### src/rtl/fitness_pkg.sv
// Shared state codes and default parameter values for the fitness evaluation block.
package fitness_pkg;

    typedef enum logic [2:0] {
        ST_IDLE       = 3'd0,
        ST_PROCESSING = 3'd1,
        ST_DONE       = 3'd2,
        ST_STALLED    = 3'd3,
        ST_INPUT_WAIT = 3'd4,
        ST_ZEROING    = 3'd5
    } fsm_state_e;

    localparam int DEF_N_VECTORS     = 16;
    localparam int DEF_IN_W          = 8;
    localparam int DEF_OUT_W         = 8;
    localparam int DEF_SUM_W         = 32;
    localparam int DEF_IGNORE_CYCLES = 5;
    localparam int DWELL_W           = 16;

endpackage

### src/rtl/error_accumulator.sv
// Masked per-bit compare of the phenotype output against the golden vector,
// with saturating per-bit error sums, a saturating total and an abort-threshold test.
module error_accumulator
    import fitness_pkg::*;
#(
    parameter int OUT_W = DEF_OUT_W,
    parameter int SUM_W = DEF_SUM_W
) (
    input  logic                   clk,
    input  logic                   rst_n,
    input  logic                   clear,
    input  logic                   enable,
    input  logic [OUT_W-1:0]       chrom_output,
    input  logic [OUT_W-1:0]       expected,
    input  logic [OUT_W-1:0]       valid_mask,
    input  logic [SUM_W-1:0]       threshold,
    output logic [OUT_W*SUM_W-1:0] error_sums,
    output logic [SUM_W-1:0]       total_error,
    output logic                   over_threshold
);

    function automatic logic [SUM_W-1:0] sat_add(input logic [SUM_W-1:0] a,
                                                 input logic [SUM_W-1:0] b);
        logic [SUM_W:0] s;
        s = {1'b0, a} + {1'b0, b};
        return s[SUM_W] ? {SUM_W{1'b1}} : s[SUM_W-1:0];
    endfunction

    function automatic logic [SUM_W-1:0] popcount(input logic [OUT_W-1:0] v);
        logic [SUM_W-1:0] n;
        n = '0;
        for (int i = 0; i < OUT_W; i++) begin
            n = n + {{(SUM_W-1){1'b0}}, v[i]};
        end
        return n;
    endfunction

    logic [OUT_W-1:0] err_bits;
    logic [SUM_W-1:0] sum_q [OUT_W];
    logic [SUM_W-1:0] sum_d [OUT_W];
    logic [SUM_W-1:0] total_q;
    logic [SUM_W-1:0] total_d;
    logic [SUM_W-1:0] total_upd;

    assign err_bits       = (chrom_output ^ expected) & valid_mask;
    assign total_upd      = sat_add(total_q, popcount(err_bits));
    // The abort decision looks at the total as it will be after this cycle's errors.
    assign over_threshold = (threshold != '0) && (total_upd > threshold);

    always_comb begin
        total_d = total_q;
        for (int b = 0; b < OUT_W; b++) begin
            sum_d[b] = sum_q[b];
            if (clear) begin
                sum_d[b] = '0;
            end else if (enable && err_bits[b]) begin
                sum_d[b] = sat_add(sum_q[b], SUM_W'(1));
            end
        end
        if (clear) begin
            total_d = '0;
        end else if (enable) begin
            total_d = total_upd;
        end
    end

    always_ff @(posedge clk) begin
        if (!rst_n) begin
            total_q <= '0;
            for (int b = 0; b < OUT_W; b++) begin
                sum_q[b] <= '0;
            end
        end else begin
            total_q <= total_d;
            for (int b = 0; b < OUT_W; b++) begin
                sum_q[b] <= sum_d[b];
            end
        end
    end

    for (genvar g = 0; g < OUT_W; g++) begin : g_pack
        assign error_sums[g*SUM_W +: SUM_W] = sum_q[g];
    end

    assign total_error = total_q;

endmodule

### src/rtl/fitness_evaluation_fsm.sv
// Sequences test vectors into an evolved phenotype, scores its outputs against golden
// vectors after a settle window, and reports per-bit and total error counts.
module fitness_evaluation_fsm
    import fitness_pkg::*;
#(
    parameter int N_VECTORS     = DEF_N_VECTORS,
    parameter int IN_W          = DEF_IN_W,
    parameter int OUT_W         = DEF_OUT_W,
    parameter int SUM_W         = DEF_SUM_W,
    parameter int IGNORE_CYCLES = DEF_IGNORE_CYCLES,
    localparam int IDX_W        = (N_VECTORS > 1) ? $clog2(N_VECTORS) : 1
) (
    input  logic                       iClock,
    input  logic                       iReset_n,
    input  logic                       iStart,
    input  logic                       iDoneAck,
    input  logic                       iStall,
    input  logic [DWELL_W-1:0]         iDwellCycles,
    input  logic [SUM_W-1:0]           iAbortThreshold,
    input  logic [N_VECTORS*IN_W-1:0]  iInputSequence,
    input  logic [N_VECTORS*OUT_W-1:0] iExpectedOutput,
    input  logic [N_VECTORS*OUT_W-1:0] iValidMask,
    input  logic [OUT_W-1:0]           iChromOutput,
    output logic [IN_W-1:0]            oChromInput,
    output logic                       oZeroCircuit,
    output logic                       oReady,
    output logic                       oDone,
    output logic                       oAborted,
    output logic [OUT_W*SUM_W-1:0]     oErrorSums,
    output logic [SUM_W-1:0]           oTotalError,
    output logic [IDX_W-1:0]           oVectorIndex,
    output logic [2:0]                 oState
);

    localparam logic [IDX_W-1:0]   LAST_IDX   = IDX_W'(N_VECTORS - 1);
    localparam logic [DWELL_W-1:0] IGNORE_CNT = DWELL_W'(IGNORE_CYCLES);
    localparam logic [DWELL_W-1:0] MIN_DWELL  = DWELL_W'(IGNORE_CYCLES + 1);

    fsm_state_e         state_q, state_d;
    fsm_state_e         end_state;
    logic [IDX_W-1:0]   index_q, index_d;
    logic [DWELL_W-1:0] count_q, count_d;
    logic [DWELL_W-1:0] dwell_q, dwell_d;
    logic               aborted_q, aborted_d;
    logic [IN_W-1:0]    chrom_in_q, chrom_in_d;
    logic               ready_q, ready_d;
    logic               done_q, done_d;
    logic               zero_q, zero_d;
    logic               acc_clear, acc_enable, acc_over;
    logic [OUT_W-1:0]   cur_expected, cur_valid;

    assign cur_expected = iExpectedOutput[int'(index_q)*OUT_W +: OUT_W];
    assign cur_valid    = iValidMask[int'(index_q)*OUT_W +: OUT_W];
    assign end_state    = iStall ? ST_STALLED : ST_DONE;

    always_comb begin
        state_d    = state_q;
        index_d    = index_q;
        count_d    = count_q;
        dwell_d    = dwell_q;
        aborted_d  = aborted_q;
        acc_clear  = 1'b0;
        acc_enable = 1'b0;
        chrom_in_d = iInputSequence[int'(index_q)*IN_W +: IN_W];
        unique case (state_q)
            ST_IDLE: begin
                if (iStart) begin
                    acc_clear = 1'b1;
                    aborted_d = 1'b0;
                    index_d   = '0;
                    count_d   = '0;
                    // A dwell shorter than the settle window would never score anything.
                    dwell_d   = (iDwellCycles > IGNORE_CNT) ? iDwellCycles : MIN_DWELL;
                    state_d   = ST_ZEROING;
                end
            end
            ST_ZEROING: begin
                state_d = ST_INPUT_WAIT;
            end
            ST_INPUT_WAIT: begin
                count_d = '0;
                state_d = ST_PROCESSING;
            end
            ST_PROCESSING: begin
                acc_enable = (count_q >= IGNORE_CNT);
                count_d    = count_q + DWELL_W'(1);
                if (acc_enable && acc_over) begin
                    aborted_d = 1'b1;
                    state_d   = end_state;
                end else if (count_q == dwell_q - DWELL_W'(1)) begin
                    if (index_q != LAST_IDX) begin
                        index_d = index_q + IDX_W'(1);
                        state_d = ST_INPUT_WAIT;
                    end else begin
                        state_d = end_state;
                    end
                end
            end
            ST_STALLED: begin
                if (!iStall) begin
                    state_d = ST_DONE;
                end
            end
            ST_DONE: begin
                if (iDoneAck) begin
                    state_d = ST_IDLE;
                end
            end
            default: begin
                state_d = ST_IDLE;
            end
        endcase
        ready_d = (state_d == ST_IDLE);
        done_d  = (state_d == ST_DONE);
        zero_d  = (state_d == ST_ZEROING);
    end

    always_ff @(posedge iClock) begin
        if (!iReset_n) begin
            state_q    <= ST_IDLE;
            index_q    <= '0;
            count_q    <= '0;
            dwell_q    <= MIN_DWELL;
            aborted_q  <= 1'b0;
            chrom_in_q <= '0;
            ready_q    <= 1'b1;
            done_q     <= 1'b0;
            zero_q     <= 1'b0;
        end else begin
            state_q    <= state_d;
            index_q    <= index_d;
            count_q    <= count_d;
            dwell_q    <= dwell_d;
            aborted_q  <= aborted_d;
            chrom_in_q <= chrom_in_d;
            ready_q    <= ready_d;
            done_q     <= done_d;
            zero_q     <= zero_d;
        end
    end

    error_accumulator #(
        .OUT_W(OUT_W),
        .SUM_W(SUM_W)
    ) u_error_accumulator (
        .clk           (iClock),
        .rst_n         (iReset_n),
        .clear         (acc_clear),
        .enable        (acc_enable),
        .chrom_output  (iChromOutput),
        .expected      (cur_expected),
        .valid_mask    (cur_valid),
        .threshold     (iAbortThreshold),
        .error_sums    (oErrorSums),
        .total_error   (oTotalError),
        .over_threshold(acc_over)
    );

    assign oChromInput  = chrom_in_q;
    assign oZeroCircuit = zero_q;
    assign oReady       = ready_q;
    assign oDone        = done_q;
    assign oAborted     = aborted_q;
    assign oVectorIndex = index_q;
    assign oState       = state_q;

endmodule

### config.mk
export PLATFORM = asap7
export DESIGN_NAME = fitness_evaluation_fsm
export DESIGN_NICKNAME = d
export VERILOG_FILES = /design/src/rtl/fitness_pkg.sv /design/src/rtl/error_accumulator.sv /design/src/rtl/fitness_evaluation_fsm.sv
export SDC_FILE = /design/constraint.sdc
export NUM_CORES = 1
export LEC_CHECK = 0
export ABC_AREA = 1
export BUFFER_PORTS_ARGS = -buffer_cell BUFx2_ASAP7_75t_R
export CORE_UTILIZATION = 60
export CORNER = TC
export DETAILED_ROUTE_END_ITERATION = 7
export PLACE_DENSITY = 0.95
export SLEW_MARGIN = 20
export SYNTH_ARGS = -nofsm -noshare
export SYNTH_HDL_FRONTEND = slang
export SYNTH_SLANG_ARGS = --single-unit
### constraint.sdc
# times in ps, capacitances in fF
create_clock -name iClock -period 2160 [get_ports iClock]
set_input_delay 324 -clock iClock [delete_from_list [all_inputs] [get_ports iClock]]
set_output_delay 324 -clock iClock [all_outputs]
set_load 10 [all_outputs]
==> run summary, run 1 <==
Peak VDD IR - 701 µV
DP HPWL - 8560 µm
Wire per inst - 2.51 µm
Routed length on M2 - 3130 µm
Row Count - 93
Clock skew - 12.2 ps
Sequential share of the synthesized area - 25.7%
First-pass GRT wire length - 15,800 µm
Cts hold-fix bufs - 0
# DRC - 0
Worst reg2reg path endpoint - oVectorIndex[2]$_SDFFE_PN0P_
CTS sink count - 339
Vias/cell - 7.74
Area taken by multi-input logic gates - 248 µm²
Most common cell after layout, fill and taps aside - BUFx2
DR pass1 iterations - 5
Longest Clk Path Bufs - 3
Total gr overflow - 0
Total Wirelength - 10,600 µm
Worst slew pin tran - 256 ps
Combinational power share - 23.5%
FF-to-FF path depth - 33
Most frequent cells in the layout - BUFx2 (755), INVx1 (542), OA21x2 (437)
Crit path max fanout - 69
Initial core utilization - 60.5%
# diodes - 0
Core area - 635 µm²
Minimum clock period - 1505 ps
Yosys reg bits - 339
Clock root buffer master - BUFx8
Seq. cell area - 98.9 µm²
Sequential Power Share - 43.8%
Setup TNS - 0 ps
Nets - 4,427
Ys Warns - 1
Die ar. - 745 µm²
Fmax - 664 MHz
Post-synth design cell area - 384 µm²
WL M3 - 5120 µm
Die Y - 27.3 µm
Crit start category - flip-flop
Crit-path slowest cell - DFFHQNx3
Initial drt markers - 844
Synth Flop Type - DFFHQNx1
Hold Crit Class - reg2reg
R2R setup slack - 655 ps
WP depth - 33
CTS H-tree lvls - 1
Worst skew pair latency - 96 ps
Count of input and output buffers - 751
CP Data Arrival Time - 1586 ps
Total power - 435 µW
CP bufs+invs - 5
Int Power - 305 µW
Fin. max-slew vios - 0
Largest net degree at the start of global routing - 142
Setup crit end kind - flip-flop
Post-route ant nets - 0
Filler Cells Inserted - 3,061
Syn-to-layout area delta - 15.5%
Clock transition at path regs - 18 ps
Top delay family on crit path - adder cells
M4 wire length - 1590 µm
Hold Vio Cnt, Final - 0
Power Density - 981 mW/mm²
Status - complete, no violations
Num CTS Buffers - 20
Worst setup path endpoint - oVectorIndex[2]$_SDFFE_PN0P_
Crit path kind - reg2reg
NetSw - 130 µW
Post_cts resized - 0
LEAKAGE - 0.442 µW
Sw Ratio - 29.9%
RSZ-0062 raised after global routing - false
Most numerous cell on the critical path - FAx1
Crit path required time - 2241 ps
Io pins - 752
Layout cell share with drive strength beyond 1 - 40.7%
Syn_area_per_cell - 0.115 µm²
RePlAce Congestion - 0.651
Synth unique cells - 47
Post-CTS setup repair buffer count - 0
Asr flop ratio synth - 0%
Setup Viol. Count Final - 0
Clock power frac - 32.7%
Die width - 27.3 µm
Worst r2r src - oVectorIndex[0]$_SDFFE_PN0P_
Syn nets - 3,787
Maxcap violations - 0
CP startpoint - oVectorIndex[0]$_SDFFE_PN0P_
Max incr delay on CP - 126 ps
Post-Syn Instances - 3,336
Tot GR Track Use - 16.5%
Tcrit/Tclk final - 69.7%
Vias - 32,700
Vias in the first global route - 30,100
CTS tree - built
Rel. slew slack - 19.8%
cell families after synthesis:
group / count (synthesis) / synth area share [%]
XOR/XNOR: 204 / 8.52
flip-flops: 339 / 25.7
adder cells (fa/ha/maj): 8 / 0.387
buffers and inverters: 697 / 9.66
AND/OR/NAND/NOR: 1047 / 26.0
AO/OA/AOI/OAI: 1041 / 29.7
power by group through the flow:
stage	clock network (µW)	logic, µW	registers, µW
floorplan	0	79.1	196
global placement	0	101	197
detailed placement	0	101	197
CTS	142	102	191
global route	147	107	190
finish	142	102	191
synthesized netlist by cell type (18+ instances only):
| cell | count | area (µm²) |
|---|---|---|
| INVx1 | 544 | 23.8 |
| OA21x2 | 437 | 44.6 |
| DFFHQNx1 | 339 | 98.9 |
| NOR2x1 | 303 | 26.5 |
| NAND2x1 | 218 | 19.1 |
| XOR2x2 | 195 | 31.3 |
| OAI21x1 | 179 | 20.9 |
| AND3x1 | 177 | 15.5 |
| AOI21x1 | 163 | 19.0 |
| AO21x1 | 141 | 12.3 |
| AND2x2 | 126 | 11.0 |
| BUFx2 | 113 | 8.24 |
| AO221x1 | 58 | 8.46 |
| AND5x1 | 47 | 5.48 |
| AND4x1 | 45 | 4.59 |
| OR3x1 | 36 | 3.15 |
| NAND3x1 | 34 | 5.45 |
| NOR3x1 | 24 | 3.85 |
| OA211x2 | 18 | 2.10 |
per-layer routing:
| layer | GRT usage [%] | part of all wire [%] | up-vias |
|---|---|---|---|
| M1 | - | - | 12400 |
| M2 | 33.2 | 30 | 17000 |
| M3 | 34.7 | 48 | 2745 |
| M4 | 6.56 | 15 | 563 |
| M5 | 5.61 | 6.8 | 8 |
| M6 | 0 | 0 | 8 |
| M7 | 0.287 | 0.25 | - |
how the worst min path moves through the flow:
stage / from / end / slack (ps) / cells after the start
2_1_floorplan: count_q[10]$_SDFFE_PN0P_ / count_q[10]$_SDFFE_PN0P_ / 55 / 1
3_3_place_gp: count_q[4]$_SDFFE_PN0P_ / count_q[4]$_SDFFE_PN0P_ / 57 / 1
3_5_place_dp: count_q[10]$_SDFFE_PN0P_ / count_q[10]$_SDFFE_PN0P_ / 58 / 1
4_1_cts: count_q[10]$_SDFFE_PN0P_ / count_q[10]$_SDFFE_PN0P_ / 58 / 1
5_1_grt: count_q[10]$_SDFFE_PN0P_ / count_q[10]$_SDFFE_PN0P_ / 61 / 1
6_report: count_q[10]$_SDFFE_PN0P_ / count_q[10]$_SDFFE_PN0P_ / 58 / 1
sequential cells by signal (all words and copies together) (netlist names):
signal and cells:
oChromInput 8, count_q 16, u_error_accumulator.sum_q 256, oReady 1
oAborted 1, oState 3, oZeroCircuit 1, oVectorIndex 4
dwell_q 16, oDone 1, u_error_accumulator.total_error 32
metrics by stage:
stage                     hold WS (ps)  setup slack, ps  instance area [µm²]  utilization, %  cells
after floorplan                   54.7              928                  384               -   3336
after detailed placement          57.8              669                  434            68.4   4185
after global routing              60.5              588                  444            69.9   4222
after CTS                         57.9              684                  443            69.8   4220
after global placement            57.5              683                  434            68.4   4185
final                             58.3              655                  444            69.9   4222
layout make-up:
type | count | share of cell area (%)
clock buffer | 30 | 1.64
clock inverter | 5 | 0.322
inverter | 550 | 5.47
multi-input combinational | 2300 | 55.9
sequential | 339 | 22.3
tap | 233 | 1.53
timing repair buffer | 765 | 12.8
(Power assumes the default switching activity.)
==> inputs of run 2 (changes only) <==
--- a/config.mk
+++ b/config.mk
@@ -5,12 +5,12 @@
 export SDC_FILE = /design/constraint.sdc
 export NUM_CORES = 1
 export LEC_CHECK = 0
-export ABC_AREA = 1
+export ABC_AREA = 0
 export BUFFER_PORTS_ARGS = -buffer_cell BUFx2_ASAP7_75t_R
-export CORE_UTILIZATION = 60
+export CORE_UTILIZATION = 55
 export CORNER = TC
 export DETAILED_ROUTE_END_ITERATION = 7
-export PLACE_DENSITY = 0.95
+export PLACE_DENSITY = 0.91
 export SLEW_MARGIN = 20
 export SYNTH_ARGS = -nofsm -noshare
 export SYNTH_HDL_FRONTEND = slang
==> constraint.sdc (replaced) <==
# times in ps, capacitances in fF
create_clock -name iClock -period 1530 [get_ports iClock]
set_input_delay 229.5 -clock iClock [delete_from_list [all_inputs] [get_ports iClock]]
set_output_delay 229.5 -clock iClock [all_outputs]
set_load 10 [all_outputs]
==> run 2 against run 1 <==
Synthesized cell count shrank 6.8%. Clock skew grew 1.0 ps. Clock power is 44% higher. Sequential share of layout area is 1.3 points higher. Register-to-register slack lost 560 ps. Cell count fell by 6.2%. Sequential power is 40% higher. Sequential cell count stayed put. Fmax rose by 5.0%. Clock-buffer cell count fell by 1. Critical endpoint unchanged. Worst setup slack worse by 560 ps. Wire length down 7.8%.
==> run summary, run 2 <==
RePlAce Congestion - 0.615
Rel. slew slack - 28.5%
Total Wirelength - 9770 µm
Syn nets - 3,559
Worst r2r src - oVectorIndex[1]$_SDFFE_PN0P_
Fin. max-slew vios - 0
Asr flop ratio synth - 0%
Sequential share of the synthesized area - 27.4%
Hold Vio Cnt, Final - 0
Vias - 30,600
Routed length on M2 - 3090 µm
Post_cts resized - 0
Peak VDD IR - 967 µV
Row Count - 94
Worst skew pair latency - 95 ps
LEAKAGE - 0.425 µW
Setup TNS - 0 ps
Count leader, synth - INVx1
Crit path required time - 1614 ps
Nets - 4,164
Post-CTS setup repair buffer count - 0
M4 wire length - 1430 µm
Status - complete, no violations
Hold Crit Class - reg2reg
Wire per inst - 2.47 µm
RSZ-0062 raised after global routing - false
# DRC - 0
WP depth - 27
Syn-to-layout area delta - 16.2%
DR pass1 iterations - 6
Fmax - 698 MHz
Longest Clk Path Bufs - 3
Minimum clock period - 1434 ps
Syn_area_per_cell - 0.116 µm²
Post-synth design cell area - 360 µm²
Post-route ant nets - 0
Synth unique cells - 44
Cts hold-fix bufs - 0
Setup crit end kind - flip-flop
Count of input and output buffers - 751
Yosys top cell by area - DFFHQNx1
Die width - 27.6 µm
FF-to-FF path depth - 27
CTS sink count - 339
Io pins - 752
WL M3 - 4750 µm
Most flop-heavy register - u_error_accumulator.sum_q
Max incr delay on CP - 119 ps
Vias in the first global route - 28,000
Crit path max fanout - 42
Maxcap violations - 0
Crit path kind - reg2reg
Setup Viol. Count Final - 0
Most numerous cell on the critical path - FAx1
Largest register FFs - 256
Clock transition at path regs - 21 ps
Layout cell share with drive strength beyond 1 - 47.6%
Die ar. - 761 µm²
CTS H-tree lvls - 1
Largest cells by area after synthesis - DFFHQNx1 (27%), XNOR2x2 (10%), OA21x2 (6.8%), OA211x2 (6.2%), OR3x1 (6.0%)
Power Density - 1370 mW/mm²
CP Data Arrival Time - 1517 ps
Setup ws final - 96.4 ps
Top delay family on crit path - simple AND/OR/NAND/NOR gates
Total gr overflow - 0
Initial core utilization - 55.6%
Post-synth top area share - 27.4%
Crit-path slowest cell - DFFHQNx3
Worst reg2reg path endpoint - oVectorIndex[2]$_SDFFE_PN0P_
Most frequent cells in the layout - BUFx2 (754), INVx1 (458), DFFHQNx1 (336)
Clock root buffer master - BUFx8
Num CTS Buffers - 20
Clock skew - 13.2 ps
CP bufs+invs - 3
Yosys reg bits - 339
Most common cell after layout, fill and taps aside - BUFx2
Largest net degree at the start of global routing - 136
# diodes - 0
Tcrit/Tclk final - 93.7%
Top cells by count, synth - INVx1 (458), DFFHQNx1 (339), OR3x1 (249)
Ys Warns - 1
R2R setup slack - 96 ps
Tot GR Track Use - 14.6%
CTS tree - built
DP HPWL - 7760 µm
Worst setup path endpoint - oVectorIndex[2]$_SDFFE_PN0P_
Placement Setup Slack - 80.6 ps
Worst slew pin tran - 229 ps
Post-Syn Instances - 3,108
CP startpoint - oVectorIndex[1]$_SDFFE_PN0P_
Die Y - 27.6 µm
Core area - 648 µm²
Vias/cell - 7.72
First-pass GRT wire length - 14,500 µm
Synth Flop Type - DFFHQNx1
Crit start category - flip-flop
Initial drt markers - 834
run 2: cells by family (layout without fill, tap and decap cells):
logic type	Yosys count	after routing	share of synthesized area (%)
AO/OA/AOI/OAI	832	832	25.3
XOR/XNOR	234	234	10.4
AND/OR/NAND/NOR	1038	1038	26.6
adder cells (fa/ha/maj)	14	14	0.631
buffers and inverters	651	1269	9.67
flip-flops	339	339	27.4
run 2: report_power, final:
part           internal, µW  total [µW]  leakage [µW]  switching, µW
clock network           108         205        0.0127           97.8
registers               265         267        0.0746           2.12
logic                  51.0        99.5         0.337           48.2
total                   424         572         0.425            148
run 2: metal layers:
layer,track usage [%],vias up
M1,-,11800
M2,30.2,16000
M3,30.4,2308
M4,6.53,461
M5,4.21,6
M6,0,0
M7,0,-
run 2: worst min path at each step:
stage	from	endpoint	cells after the start
after floorplan	u_error_accumulator.sum_q[1][31]$_SDFFE_PP0P_	u_error_accumulator.sum_q[1][31]$_SDFFE_PP0P_	1
after global placement	u_error_accumulator.sum_q[1][63]$_SDFFE_PP0P_	u_error_accumulator.sum_q[1][63]$_SDFFE_PP0P_	1
after detailed placement	u_error_accumulator.sum_q[0][127]$_SDFFE_PP0P_	u_error_accumulator.sum_q[0][127]$_SDFFE_PP0P_	1
after CTS	u_error_accumulator.sum_q[1][63]$_SDFFE_PP0P_	u_error_accumulator.sum_q[1][63]$_SDFFE_PP0P_	1
after global routing	u_error_accumulator.sum_q[0][63]$_SDFFE_PP0P_	u_error_accumulator.sum_q[0][63]$_SDFFE_PP0P_	1
final	u_error_accumulator.sum_q[1][95]$_SDFFE_PP0P_	u_error_accumulator.sum_q[1][95]$_SDFFE_PP0P_	1
run 2: final cells by class:
class                      count  area, µm²
tap                          236       6.88
timing repair buffer         772       57.2
sequential                   339       98.9
fill                        3171        230
multi-input combinational   2118        227
clock buffer                  29       7.68
clock inverter                 6       1.05
inverter                     462       20.3
run 2: through the flow:
stage	instances	utilization, %	instance area (µm²)	hold WS [ps]	power [µW]
floorplan	3108	-	360	54.2	348
global placement	3926	63.2	409	56.3	374
global route	3962	64.6	419	59.1	584
finish	3962	64.6	419	56.9	572
CTS	3961	64.5	418	56.9	572
detailed placement	3926	63.2	409	56.8	375
==> inputs of run 3 (changes only) <==
--- a/config.mk
+++ b/config.mk
@@ -11,6 +11,7 @@
 export CORNER = TC
 export DETAILED_ROUTE_END_ITERATION = 7
 export PLACE_DENSITY = 0.91
+export REMOVE_ABC_BUFFERS = 1
 export SLEW_MARGIN = 20
 export SYNTH_ARGS = -nofsm -noshare
 export SYNTH_HDL_FRONTEND = slang
==> run 3 against run 2 <==
Sequential power barely moved. Via count barely moved. Critical path type unchanged. Largest power group unchanged. Hold slack got worse by 0.60 ps. Sequential cell count did not move. Register-to-register slack got worse by 16 ps. Fmax fell by 1.1%. Die area did not move.
==> run summary, run 3 (synthesized netlist as in run 2, its figures left out) <==
Sequential Power Share - 46.8%
RSZ-0062 raised after global routing - false
Row Count - 94
WL M3 - 4700 µm
Layout cell share with drive strength beyond 1 - 47.7%
Clock root buffer master - BUFx8
Clock transition at path regs - 19 ps
Wire per inst - 2.46 µm
WP depth - 27
Vias/cell - 7.71
Sw Ratio - 26.0%
Post-route ant nets - 0
Minimum clock period - 1450 ps
DR pass1 iterations - 4
DP HPWL - 7740 µm
Fmax - 690 MHz
Cts hold-fix bufs - 0
Largest register FFs - 256
Tot GR Track Use - 14.6%
Filler Cells Inserted - 3,262
Crit start category - flip-flop
Crit path max fanout - 30
Io pins - 752
Int Power - 422 µW
Maxcap violations - 0
Crit-path slowest cell - FAx1
Final non-filler cell total - 3,965
Most frequent cells in the layout - BUFx2 (753), INVx1 (458), DFFHQNx1 (336)
Syn-to-layout area delta - 16.3%
Largest net degree at the start of global routing - 167
Status - complete, no violations
Max incr delay on CP - 114 ps
Final core utilization - 64.6%
Fin. max-slew vios - 0
Die Y - 27.6 µm
Setup Viol. Count Final - 0
Num CTS Buffers - 20
CP Data Arrival Time - 1521 ps
Most numerous cell on the critical path - FAx1
Clock skew - 10.4 ps
Crit path required time - 1602 ps
Rel. slew slack - 15.3%
Hold Vio Cnt, Final - 0
Hold path depth - 1
Placed Instances - 3,928
Initial core utilization - 55.6%
CTS sink count - 339
Core area - 648 µm²
Count of input and output buffers - 751
Total gr overflow - 0
CTS tree - built
Die width - 27.6 µm
Power Density - 1360 mW/mm²
Tcrit/Tclk final - 94.7%
Most flop-heavy register - u_error_accumulator.sum_q
Die ar. - 761 µm²
Nets - 4,167
CP bufs+invs - 4
Worst slew pin tran - 271 ps
# diodes - 0
Setup crit end kind - flip-flop
Most common cell after layout, fill and taps aside - BUFx2
Routed length on M2 - 2970 µm
Hold Crit Class - reg2reg
Clock power frac - 35.7%
# DRC - 0
Worst skew pair latency - 93 ps
Peak VDD IR - 987 µV
Longest Clk Path Bufs - 3
Post-CTS setup repair buffer count - 0
Vias in the first global route - 27,900
FF-to-FF path depth - 27
RePlAce Congestion - 0.613
Combinational power share - 17.5%
Post_cts resized - 0
Top delay family on crit path - adder cells
Initial drt markers - 792
CTS H-tree lvls - 1
NetSw - 148 µW
LEAKAGE - 0.426 µW
Vias - 30,600
First-pass GRT wire length - 14,600 µm
M4 wire length - 1440 µm
Total Wirelength - 9760 µm
Crit path kind - reg2reg
==> run 3: cell types whose count changed in the layout (fill, tap and decap cells not counted) <==
cell          delta
BUFx2            -1
BUFx3            +3
BUFx24           +1
BUFx6f           -2
CKINVDCx5p33     -1
BUFx4f           +1
INVx5            +3
INVx6            -1
==> run 3: path summary, 6_finish.rpt <==
path / start / endpoint / slack [ps]
hold / removal: u_error_accumulator.sum_q[0][127]$_SDFFE_PP0P_ / u_error_accumulator.sum_q[0][127]$_SDFFE_PP0P_ / 56
hold reg to reg: u_error_accumulator.sum_q[0][127]$_SDFFE_PP0P_ / u_error_accumulator.sum_q[0][127]$_SDFFE_PP0P_ / 56
setup reg to reg: oVectorIndex[2]$_SDFFE_PN0P_ / oReady$_SDFF_PN1_ / 80
setup / recovery: oVectorIndex[2]$_SDFFE_PN0P_ / oReady$_SDFF_PN1_ / 80
==> run 3: final cells by class <==
cell class / instances / area, µm² / share of cell area (%)
multi-input cells: 2118 / 227 / 54.1
flip-flops and latches: 339 / 98.9 / 23.6
repair buffers: 775 / 57.8 / 13.8
inverters: 462 / 20.3 / 4.84
clock buffers: 28 / 7.52 / 1.80
well taps: 236 / 6.88 / 1.64
clock inverters: 7 / 0.919 / 0.219
==> run 3: power groups by stage <==
| stage | Sequential, µW | Combinational (µW) | Clock (µW) |
|---|---|---|---|
| detailed placement | 277 | 98.2 | 0 |
| floorplan | 278 | 66.7 | 0 |
| global placement | 277 | 97.3 | 0 |
| finish | 267 | 100 | 204 |
| global route | 267 | 104 | 211 |
| CTS | 268 | 98.5 | 204 |
==> run 3: per-stage QoR <==
stage	instance area [µm²]	setup WS [ps]	power [µW]	hold WS (ps)	TNS [ps]
6_report	419	80.4	571	56.3	0
5_1_grt	419	11.6	582	58.4	0
4_1_cts	418	73.0	570	56.8	0
3_5_place_dp	410	41.2	375	56.8	0
3_3_place_gp	410	58.6	374	56.9	0
2_1_floorplan	346	-700	345	54.2	-21259
==> run 3: routing by layer <==
layer  track usage, %  part of all wire (%)
M7                  0                 0.031
M6                  0                 0.010
M5               5.55                   6.6
M4               7.05                    15
M3               30.2                    48
M2               28.7                    30
